===== src/rtl/packet_buffer_reader_pkg.sv =====
// Shared constants and types for the packet buffer read client.
// Holds packet buffer geometry, BRAM read latency and the reader skid FIFO depth.
// No ports: imported by packet_buffer_reader and its testbench.
package packet_buffer_reader_pkg;

  localparam int BYTE_LEN                   = 8;
  localparam int PACKET_BUFFER_SIZE_LOG2    = 10;
  localparam int PACKET_BUFFER_READ_LATENCY = 2;
  localparam int PACKET_READER_FIFO_LOG2    = 3;

  typedef enum logic [1:0] {
    ST_IDLE  = 2'd0,
    ST_ISSUE = 2'd1,
    ST_DRAIN = 2'd2
  } rd_state_e;

endpackage


===== src/rtl/packet_buffer_reader_fifo.sv =====
// Synchronous first-word-fall-through FIFO used as the reader's skid buffer.
// Latency: a push is visible at pop_data_o the cycle after it is written (head is a register read).
// Backpressure: pop is ignored while empty; push is ignored while full unless a pop frees a slot.
// Ports: push_i/push_data_i write side, pop_i/pop_data_o read side, full_o/empty_o/count_o status.
module stream_skid_fifo #(
  parameter int WIDTH      = 8,
  parameter int DEPTH_LOG2 = 3
) (
  input  logic                  clk_i,
  input  logic                  reset_ni,
  input  logic                  push_i,
  input  logic [WIDTH-1:0]      push_data_i,
  input  logic                  pop_i,
  output logic [WIDTH-1:0]      pop_data_o,
  output logic                  full_o,
  output logic                  empty_o,
  output logic [DEPTH_LOG2:0]   count_o
);

  localparam int DEPTH = 2 ** DEPTH_LOG2;

  logic [WIDTH-1:0]      mem_q [DEPTH];
  logic [DEPTH_LOG2-1:0] wr_ptr_q, rd_ptr_q;
  logic [DEPTH_LOG2:0]   count_q;
  logic                  do_push, do_pop;

  assign empty_o    = (count_q == '0);
  assign full_o     = (count_q == (DEPTH_LOG2+1)'(DEPTH));
  assign count_o    = count_q;
  assign pop_data_o = mem_q[rd_ptr_q];

  assign do_pop  = pop_i && !empty_o;
  // A full FIFO can still accept when the head leaves in the same cycle.
  assign do_push = push_i && (!full_o || do_pop);

  always_ff @(posedge clk_i) begin
    if (do_push) begin
      mem_q[wr_ptr_q] <= push_data_i;
    end
  end

  always_ff @(posedge clk_i) begin
    if (!reset_ni) begin
      wr_ptr_q <= '0;
      rd_ptr_q <= '0;
      count_q  <= '0;
    end else begin
      if (do_push) wr_ptr_q <= wr_ptr_q + DEPTH_LOG2'(1);
      if (do_pop)  rd_ptr_q <= rd_ptr_q + DEPTH_LOG2'(1);
      count_q <= count_q + (DEPTH_LOG2+1)'(do_push) - (DEPTH_LOG2+1)'(do_pop);
    end
  end

endmodule


===== src/rtl/packet_buffer_reader.sv =====
// Reads a (start_addr, len) byte run out of the packet buffer and streams it out with a last flag.
// Latency: first out_valid_o READ_LATENCY+2 cycles after the start edge, then 1 byte/cycle.
// Backpressure: reads are credit-limited by skid FIFO space, so out_rdy_i=0 stalls issue without loss.
// Ports: start_i/start_addr_i/len_i command in, busy_o/done_o status, read_req_o/read_addr_o and
//        read_ready_i/read_data_i to the BRAM manager, out_valid_o/out_data_o/out_last_o/out_rdy_i stream.
module packet_buffer_reader
  import packet_buffer_reader_pkg::*;
#(
  parameter int RAM_SIZE_LOG2 = PACKET_BUFFER_SIZE_LOG2,
  parameter int READ_LATENCY  = PACKET_BUFFER_READ_LATENCY,
  parameter int FIFO_LOG2     = PACKET_READER_FIFO_LOG2
) (
  input  logic                     clk_i,
  input  logic                     reset_ni,
  input  logic                     start_i,
  input  logic [RAM_SIZE_LOG2-1:0] start_addr_i,
  input  logic [RAM_SIZE_LOG2:0]   len_i,
  output logic                     busy_o,
  output logic                     done_o,
  output logic                     read_req_o,
  output logic [RAM_SIZE_LOG2-1:0] read_addr_o,
  input  logic                     read_ready_i,
  input  logic [BYTE_LEN-1:0]      read_data_i,
  output logic                     out_valid_o,
  output logic [BYTE_LEN-1:0]      out_data_o,
  output logic                     out_last_o,
  input  logic                     out_rdy_i
);

  localparam int LW    = RAM_SIZE_LOG2 + 1;
  localparam int CW    = FIFO_LOG2 + 1;
  localparam int DEPTH = 2 ** FIFO_LOG2;

  // Full throughput needs room for every byte in flight plus the one being presented.
  if (DEPTH < READ_LATENCY + 1) begin : g_bad_depth
    $error("skid FIFO too shallow for the BRAM read latency");
  end

  rd_state_e               state_q, state_d;
  logic [LW-1:0]           len_q, len_d;
  logic [LW-1:0]           issued_q, issued_d;
  logic [LW-1:0]           out_cnt_q, out_cnt_d;
  logic [CW-1:0]           outstanding_q, outstanding_d;
  logic                    read_req_q, read_req_d;
  logic [RAM_SIZE_LOG2-1:0] read_addr_q, read_addr_d;
  logic                    done_q, done_d;

  logic                    fifo_push, fifo_pop, fifo_full, fifo_empty;
  logic [CW-1:0]           fifo_count, fifo_count_nxt;
  logic [CW:0]             credit_used;

  // Returns arriving with nothing outstanding belong to a command killed by reset.
  assign fifo_push      = read_ready_i && (outstanding_q != '0);
  assign fifo_pop       = !fifo_empty && out_rdy_i;
  assign fifo_count_nxt = fifo_count + CW'(fifo_push) - CW'(fifo_pop);

  stream_skid_fifo #(
    .WIDTH      (BYTE_LEN),
    .DEPTH_LOG2 (FIFO_LOG2)
  ) u_fifo (
    .clk_i       (clk_i),
    .reset_ni    (reset_ni),
    .push_i      (fifo_push),
    .push_data_i (read_data_i),
    .pop_i       (fifo_pop),
    .pop_data_o  (out_data_o),
    .full_o      (fifo_full),
    .empty_o     (fifo_empty),
    .count_o     (fifo_count)
  );

  always_comb begin
    state_d       = state_q;
    len_d         = len_q;
    issued_d      = issued_q + LW'(read_req_q);
    out_cnt_d     = out_cnt_q + LW'(fifo_pop);
    outstanding_d = outstanding_q + CW'(read_req_q) - CW'(fifo_push);
    read_addr_d   = read_addr_q + RAM_SIZE_LOG2'(read_req_q);
    done_d        = 1'b0;

    case (state_q)
      ST_IDLE: begin
        if (start_i) begin
          if (len_i == '0) begin
            done_d = 1'b1;
          end else begin
            state_d     = ST_ISSUE;
            len_d       = len_i;
            issued_d    = '0;
            out_cnt_d   = '0;
            read_addr_d = start_addr_i;
          end
        end
      end
      ST_ISSUE: begin
        if (issued_d == len_q) state_d = ST_DRAIN;
      end
      ST_DRAIN: begin
        if (fifo_pop && out_last_o) begin
          state_d = ST_IDLE;
          done_d  = 1'b1;
        end
      end
      default: state_d = ST_IDLE;
    endcase

    // Credit is judged on post-edge occupancy so a pop this cycle frees a slot immediately.
    credit_used = {1'b0, fifo_count_nxt} + {1'b0, outstanding_d};
    read_req_d  = (state_q == ST_ISSUE) && (state_d == ST_ISSUE) &&
                  (issued_d < len_q) && (credit_used < (CW+1)'(DEPTH));
  end

  always_ff @(posedge clk_i) begin
    if (!reset_ni) begin
      state_q       <= ST_IDLE;
      len_q         <= '0;
      issued_q      <= '0;
      out_cnt_q     <= '0;
      outstanding_q <= '0;
      read_req_q    <= 1'b0;
      read_addr_q   <= '0;
      done_q        <= 1'b0;
    end else begin
      state_q       <= state_d;
      len_q         <= len_d;
      issued_q      <= issued_d;
      out_cnt_q     <= out_cnt_d;
      outstanding_q <= outstanding_d;
      read_req_q    <= read_req_d;
      read_addr_q   <= read_addr_d;
      done_q        <= done_d;
    end
  end

  assign busy_o      = (state_q != ST_IDLE);
  assign done_o      = done_q;
  assign read_req_o  = read_req_q;
  assign read_addr_o = read_addr_q;
  assign out_valid_o = !fifo_empty;
  assign out_last_o  = !fifo_empty && (out_cnt_q == len_q - LW'(1));

  a_no_overflow: assert property (@(posedge clk_i) disable iff (!reset_ni)
                                  !(fifo_push && fifo_full && !fifo_pop));

endmodule


===== config.mk =====
export PLATFORM = asap7
export DESIGN_NAME = packet_buffer_reader
export DESIGN_NICKNAME = d
export VERILOG_FILES = /design/src/rtl/packet_buffer_reader_pkg.sv /design/src/rtl/packet_buffer_reader_fifo.sv /design/src/rtl/packet_buffer_reader.sv
export SDC_FILE = /design/constraint.sdc
export NUM_CORES = 1
export LEC_CHECK = 0
export BUFFER_PORTS_ARGS = -buffer_cell BUFx4_ASAP7_75t_R
export CAP_MARGIN = 20
export CORE_MARGIN = 1
export CORE_UTILIZATION = 55
export CORNER = BC
export CTS_CLUSTER_SIZE = 40
export DETAILED_ROUTE_END_ITERATION = 10
export PLACE_DENSITY = 0.86
export SYNTH_ARGS = -nofsm -noshare
export SYNTH_HDL_FRONTEND = slang
export SYNTH_SLANG_ARGS = --single-unit

===== constraint.sdc =====
# times in ps, capacitances in fF
create_clock -name clk_i -period 270 [get_ports clk_i]
set_clock_uncertainty 15 [all_clocks]
set_input_delay 13.5 -clock clk_i [delete_from_list [all_inputs] [get_ports clk_i]]
set_output_delay 13.5 -clock clk_i [all_outputs]
set_load 10 [all_outputs]

==> impl_metrics.ini, run 1 <==
[timing]
setup_viol = 4
worst_pin_slew_ps = 69.09
period_minus_slack_ps = 300.7
max_freq_mhz = 3326
rsz0062_at_grt = true
hold_violations = 0
slew_viol_final = 0
post-route-period-util_pct = 111.4
finalWorstSetupSlack_ps = -30.68
slew-limit-headroom_pct = 78.41

[drt]
drtIter0Drc = 189
antenna_left = 0
post_drt_wl_per_cell_um = 2.158
dr.pass1.iters = 4
m4_wirelength_um = 293
wl_m2_um = 824
drc = 0
route.m3.wl_um = 1301
drt-total-wl_um = 2497
dr.max_layer_used = M5
num_vias = 8390
avgViaCountPerCell = 7.252

[clock_tree]
cts_tree = built
h-tree-depth = 4
clk_pin_slew_worst_paths_ps = 13
cts_root_buf = BUFx4
cts_buffer_depth = 2
numCtsBuffers = 17
clock_latency_ps = 63
cts_sinks = 128

[final_layout]
area_delta_synth_final_pct = 28.04
diodes = 0
regArea_sq_um = 37.37
nFillCells = 705
post-route-util_pct = 71.38
multi_input_area_sq_um = 57.62
nNetsFinal = 1080
drive_gt1_share_pct = 50.52

[global_routing]
grt_pass1_vias = 7712
grt_max_degree = 42
grt-ovfl-total = 0
grt_pass1_wl_um = 3732
grt_util_all_layers_pct = 11.79

[logic_synthesis]
yosys.area.top_type = DFFHQNx1
yosysMostFrequentCell = DFFHQNx1
async_reset_ff_share_pct = 0
synthTopCellsByCount = 128 x DFFHQNx1, 90 x NAND2x1, 72 x INVx1
ys_warn_count = 1
synth_ff_type = DFFHQNx1
synth_seq_area_share_pct = 36.59
ys_types = 42
netlist.area_leader.share_pct = 36.59
syn_area_per_cell_sq_um = 0.1258
synth_area_leaders = DFFHQNx1 37%, NAND2x1 7.7%, AO21x1 5.5%, OA211x2 5.4%, OA21x2 5.2%
syn_inst = 811
ys_ff_latch = 128
syn_nets = 847
syn_area_sq_um = 102.0

[pwr]
cellLeakagePower_nw = 92.80
peakVddDrop_v = 0.009411
powerDensity_nw_per_um2 = 27010
power_mw = 3.528

[worst_setup_path]
cp-start-kind = flop
crit_path_end_kind = flop
worstPathArrival_ps = 344
crit_path_max_fanout = 3
crit_required_ps = 313
timing.critical_path.from = issued_q[0]
crit_type = reg -> reg
r2r_start = issued_q[0]

[placed_design]
hpwlAfterDp_um = 1347
gp_congestion = 0.5732
portBuffers = 56

[run_status]
failed_checks = setup timing
status = finished, violations left

[floorplanning]
fp.dieArea_sq_um = 243.9
die_h_um = 15.62
rows = 50
ios = 57
core_sq_um = 183.0
die_w_um = 15.62
initial_utilization_pct = 55.75

[job]
drv_cap = 0

[min_path]
worstHoldPathType = in -> reg
hp-start = start_addr_i[8]
critical path, stage by stage (launching register included):
cell and delay [ps]:
DFFHQNx1 40, BUFx3 18, OR3x4 34, XOR2x2 28, XNOR2x2 26, OR5x1 32
OR5x1 33, OR3x1 22, OA211x2 28, AND5x2 17
placed cells by master (no fill, tap or decap), types with 47 or more instances in the layout:
cell	count
BUFx2	127
DFFHQNx1	125
NAND2x1	90
BUFx3	76
INVx1	70
AO21x1	63
NOR2x1	55
BUFx4	54
OA21x2	52
OA211x2	47
sequential cells by signal (all words and copies together), names as in the netlist, named ones only:
name	flops
out_cnt_q	11
read_req_o	1
state_q	2
read_addr_o	10
u_fifo.mem_q	64
done_o	1
outstanding_q	4
u_fifo.count_o	4
issued_q	11
u_fifo.wr_ptr_q	3
len_q	11
u_fifo.rd_ptr_q	3
power breakdown:
group / internal (mW) / leakage [nW] / total [mW] / switching, mW
sequential: 0.961 / 19.3 / 1.08 / 0.117
clock: 0.594 / 5.81 / 0.924 / 0.330
combinational: 0.811 / 67.6 / 1.53 / 0.715
total: 2.37 / 92.8 / 3.53 / 1.16
what timing repair did:
action / CTS / global route
hold buffers: 122 / 4
pin swaps: 3 / 10
setup buffers: 6 / 7
gates resized for setup: 8 / 16
setup endpoints to repair: 14 / 16
hold endpoints to repair: 104 / 9
gates cloned: 0 / 3
metrics by stage:
step	instance area [sq um]	hold WS (ps)	setup TNS (ps)	setup WS [ps]	instances
after global routing	130.6	-0.01392	-100.8	-30.93	1157
after detailed placement	113.1	23.53	-39.60	-20.61	983
final	130.6	2.521	-93.68	-30.68	1157
after CTS	129.0	0.05643	-46.57	-20.73	1143
after global placement	113.1	23.18	-27.77	-17.26	983
after floorplan	102.4	2.079	-40.73	-28.89	811
kinds of logic (layout without fill, tap and decap cells):
group / count (synthesis) / after routing / synth area share, %
flip-flops: 128 / 128 / 36.59
AO/OA/AOI/OAI: 203 / 203 / 21.24
adder cells (fa/ha/maj): 2 / 2 / 0.4002
buffers and inverters: 126 / 372 / 7.290
XOR/XNOR: 45 / 45 / 7.075
AND/OR/NAND/NOR: 307 / 307 / 27.40
cell type report:
| class | instances | area share [%] |
|---|---|---|
| Timing Repair Buffer | 268 | 17.72 |
| Sequential cell | 128 | 28.61 |
| Inverter | 72 | 2.445 |
| Clock buffer | 26 | 4.264 |
| Tap cell | 100 | 2.233 |
| Clock inverter | 6 | 0.6140 |
| Multi-Input combinational cell | 557 | 44.12 |
layer usage:
layer	vias up	GRT usage, %
M7	-	0
M3	666	25.25
M5	0	3.197
M4	85	3.977
M2	4452	24.71
M1	3187	-
M6	0	0
path summary, 6_finish.rpt:
kind                                            to  slack [ps]  depth (start not counted)
worst max register to register          read_req_o         -31                          9
worst max-delay path                    read_req_o         -31                          9
worst min register to register  u_fifo.mem_q[7][7]          30                          2
worst min-delay path                read_addr_o[8]           3                          6
(Power assumes the default switching activity.)
==> inputs of run 2 (changes only) <==
- HOLD_SLACK_MARGIN: default -> 6.0
==> impl_metrics.ini, run 2 (synthesized netlist as in run 1, its figures left out) <==
[drt]
dr.pass1.iters = 4
drc = 0
num_vias = 8383
antenna_left = 0
post_drt_wl_per_cell_um = 2.075
drt-total-wl_um = 2422
avgViaCountPerCell = 7.183
drtIter0Drc = 221

[worst_setup_path]
worstPathArrival_ps = 343
crit_path_end_kind = flop
timing.critical_path.from = issued_q[3]
cp-start-kind = flop
path_cells = OR5x1 -> BUFx6f -> NOR3x2 -> XNOR2x2 -> XNOR2x2 -> OR5x1 -> OR3x1 -> OA211x2 -> AND5x2
critPathMaxStageDelay_ps = 47
rr_endpoint = read_req_o
r2r_slack_ps = -29
r2r_start = issued_q[3]
reg2reg_depth = 9
crit_type = reg -> reg
crit_slowest_cell = OR5x1
crit_end = read_req_o
crit_path_max_fanout = 5
crit_required_ps = 314

[final_layout]
layout_common_cells = 138 x BUFx2, 125 x DFFHQNx1, 90 x NAND2x1, 75 x BUFx3, 70 x INVx1
diodes = 0
nNetsFinal = 1090
layout_commonest_cell = BUFx2
largest_register_ffs = 64
nFillCells = 673
regMostFlops = u_fifo.mem_q
area_delta_synth_final_pct = 28.84
drive_gt1_share_pct = 50.98

[clock_tree]
cts_buffer_depth = 2
h-tree-depth = 4
cts_root_buf = BUFx4
cts_sinks = 128
cts_tree = built
clock_latency_ps = 63
numCtsBuffers = 17
clk_pin_slew_worst_paths_ps = 13

[floorplanning]
ios = 57
rows = 50
die_w_um = 15.62
fp.dieArea_sq_um = 243.9
die_h_um = 15.62
initial_utilization_pct = 55.75
core_sq_um = 183.0

[timing]
max_freq_mhz = 3339
slew_viol_final = 0
post-route-period-util_pct = 110.9
period_minus_slack_ps = 299.5
setup_viol = 4
whs_ps = 9.379
rsz0062_at_grt = true
worst_pin_slew_ps = 65.89
slew-limit-headroom_pct = 79.41
hold_violations = 0
finalWorstSetupSlack_ps = -29.49

[pwr]
cellLeakagePower_nw = 93.21
peakVddDrop_v = 0.008247
powerDensity_nw_per_um2 = 26960

[placed_design]
portBuffers = 56
gp_congestion = 0.5732
dp_slack_ps = -20.61
hpwlAfterDp_um = 1347

[run_status]
status = finished, violations left
failed_checks = setup timing

[job]
drv_cap = 0

[global_routing]
grt_pass1_wl_um = 3705
grt_util_all_layers_pct = 11.72
grt-ovfl-total = 0
grt_max_degree = 42
grt_pass1_vias = 7662

[min_path]
hp-start = out_rdy_i
worstHoldPathType = in -> reg
[run 2: cell types whose count changed in the layout (fill, tap and decap cells not counted)]
cell / delta
BUFx2: +11
BUFx3: -1
BUFx4: -5
BUFx4f: +4
BUFx6f: +1
[run 2: power breakdown]
group | internal [mW] | total [mW] | leakage, nW | switching, mW
clock | 0.594 | 0.923 | 5.81 | 0.329
sequential | 0.961 | 1.08 | 19.3 | 0.118
combinational | 0.821 | 1.54 | 68.1 | 0.719
[run 2: worst max-delay path: cells and delay by family, from the launching register on]
family          cells  cell delay (ps)
compound gates      1               30
simple gates        5              134
buf+inv             1               23
flops               1               39
xor+xnor            2               51
[run 2: what timing repair did]
action | in CTS | in global routing
endpoints found under the setup margin | 14 | 15
endpoints found under the hold margin | 107 | 0
gates resized for setup | 8 | 23
gates cloned | 0 | 4
setup buffers | 6 | 6
hold buffers | 136 | 0
pin swaps | 3 | 12
[run 2: cell type report]
type,instances,area [sq um],area share (%)
clock buffers,26,5.570,4.238
clock inverters,6,0.8019,0.6102
inverters,72,3.193,2.430
multi-input cells,557,57.62,43.84
flip-flops and latches,128,37.37,28.43
well taps,100,2.916,2.219
repair buffers,278,23.95,18.23
[run 2: worst min-delay path by stage]
stage	endpoint	depth (start not counted)
CTS	u_fifo.count_o[0]	8
global route	len_q[6]	6
finish	u_fifo.count_o[0]	8
floorplan	u_fifo.mem_q[0][0]	1
global placement	len_q[9]	2
detailed placement	len_q[9]	2
[run 2: per-layer routing]
metal	vias to the layer above	global-route usage, %	wire [um]	part of all wire, %
M1	3207	-	-	-
M2	4439	24.64	810	33
M3	662	25.36	1267	52
M4	75	3.768	283	12
M5	0	2.929	61	2.5
M6	0	0	0	0
M7	-	0	0	0
[run 2: through the flow]
stage | setup TNS, ps | area, sq um | total power, mW | instances | util, %
after floorplan | -40.73 | 102.4 | 2.220 | 811 | -
after CTS | -46.57 | 130.1 | 3.482 | 1157 | 71.08
after detailed placement | -39.60 | 113.1 | 2.506 | 983 | 61.81
final | -96.90 | 131.4 | 3.543 | 1167 | 71.82
after global routing | -109.7 | 131.4 | 3.622 | 1167 | 71.82
after global placement | -27.77 | 113.1 | 2.494 | 983 | 61.81
==> inputs of run 3 (changes only) <==
- PLACE_DENSITY: 0.86 -> 0.79
==> impl_metrics.ini, run 3 (synthesized netlist as in run 1, its figures left out) <==
[global_routing]
grt_max_degree = 42
grt_util_all_layers_pct = 11.55
grt_pass1_wl_um = 3669
grt-ovfl-total = 0
grt_pass1_vias = 7853

[final_layout]
fin_area_sq_um = 131.7
largest_register_ffs = 64
diodes = 0
regMostFlops = u_fifo.mem_q
area_delta_synth_final_pct = 29.07
nNetsFinal = 1093
drive_gt1_share_pct = 51.12
layout_commonest_cell = BUFx2
nFillCells = 794
layout_common_cells = 139 x BUFx2, 124 x DFFHQNx1, 90 x NAND2x1, 77 x BUFx3, 70 x INVx1
final_cells = 1170

[clock_tree]
cts_root_buf = BUFx4
cts_sinks = 128
numCtsBuffers = 17
clock_latency_ps = 63
cts_tree = built
h-tree-depth = 4
cts_buffer_depth = 2
clk_pin_slew_worst_paths_ps = 12

[worst_setup_path]
crit_path_max_fanout = 3
crit_type = reg -> reg
r2r_slack_ps = -25
rr_endpoint = read_req_o
worstPathArrival_ps = 336
reg2reg_depth = 9
cp-start-kind = flop
r2r_start = issued_q[2]
crit_path_end_kind = flop
crit_required_ps = 311

[floorplanning]
core_sq_um = 183.0
initial_utilization_pct = 55.75
ios = 57
die_h_um = 15.62
die_w_um = 15.62
fp.dieArea_sq_um = 243.9
rows = 50

[timing]
slew-limit-headroom_pct = 63.74
slew_viol_final = 0
finalWorstSetupSlack_ps = -24.80
worst_pin_slew_ps = 116.0
rsz0062_at_grt = true
setup_viol = 7
hold_violations = 0
period_minus_slack_ps = 294.8
post-route-period-util_pct = 109.2
max_freq_mhz = 3392

[drt]
dr.pass1.iters = 4
m4_wirelength_um = 183
antenna_left = 0
drc = 0
post_drt_wl_per_cell_um = 1.962
dr.max_layer_used = M5
drt-total-wl_um = 2295
route.m3.wl_um = 1267
wl_m2_um = 770
avgViaCountPerCell = 6.829
drtIter0Drc = 169
num_vias = 7990

[min_path]
whs_endpoint = state_q[1]
hp-start = reset_ni
worstHoldPathType = in -> reg
worstHoldPathCells = 5

[pwr]
powerDensity_nw_per_um2 = 26520
power_mw = 3.491
peakVddDrop_v = 0.008705
cellLeakagePower_nw = 93.54

[run_status]
failed_checks = setup timing
status = finished, violations left

[job]
drv_cap = 0

[placed_design]
placed_cells = 982
hpwlAfterDp_um = 1482
gp_congestion = 0.5624
placed_area_sq_um = 113.0
portBuffers = 56
run 3: cell types whose count changed in the layout (fill, tap and decap cells not counted), sizes merged:
cell,previous run,this run
CKINVDC,1,2
INV,77,80
BUF,304,303
run 3: worst max-delay path, cell delays in order, from the launching register on:
cell and delay, ps:
DFFHQNx1 41, BUFx3 18, OR4x2 33, XOR2x2 27, XNOR2x2 25, OR5x1 30
OR5x1 34, OR3x1 21, OA211x2 27, AND5x2 17
run 3: per-layer routing:
metal	up-vias	track usage, %
M1	3213	-
M2	4262	22.55
M3	447	26.76
M4	68	2.753
M5	0	3.448
M6	0	0
M7	-	0
run 3: how the worst max path moves through the flow:
stage	from	to	cells after the start	slack [ps]
2_1_floorplan	outstanding_q[1]	read_req_o	12	-29
3_3_place_gp	read_req_o	read_req_o	9	-27
3_5_place_dp	read_req_o	read_req_o	9	-30
4_1_cts	len_q[1]	out_last_o	7	-21
5_1_grt	issued_q[2]	read_req_o	9	-29
6_report	issued_q[2]	read_req_o	9	-25
run 3: repair_timing:
item / CTS / global route
cloned: 0 / 1
setup endpoints to repair: 12 / 16
pin swaps: 8 / 8
gates resized for setup: 11 / 13
hold buffers: 137 / 0
setup buffers: 12 / 6
endpoints found under the hold margin: 107 / 0
run 3: where the power goes:
part	internal (mW)	switching [mW]	total (mW)
Clock	0.535	0.346	0.881
Combinational	0.827	0.705	1.53
Sequential	0.961	0.117	1.08
Total	2.32	1.17	3.49
run 3: stage by stage:
step / setup WS [ps] / util (%) / setup TNS [ps] / hold WS (ps)
2_1_floorplan: -28.89 / - / -40.73 / 2.079
3_3_place_gp: -27.28 / 61.76 / -48.66 / 22.02
3_5_place_dp: -29.61 / 61.76 / -56.14 / 22.09
4_1_cts: -21.27 / 71.43 / -56.12 / 6.197
5_1_grt: -29.49 / 71.95 / -97.80 / 6.774
6_report: -24.80 / 71.95 / -66.73 / 7.560
run 3: cell type report:
cell class | count | area (sq um) | area share [%]
clock inverter | 10 | 1.443 | 1.096
multi-input combinational | 557 | 57.77 | 43.88
clock buffer | 22 | 4.826 | 3.666
timing repair buffer | 281 | 24.13 | 18.33
sequential | 128 | 37.38 | 28.39
tap | 100 | 2.916 | 2.215
inverter | 72 | 3.193 | 2.425
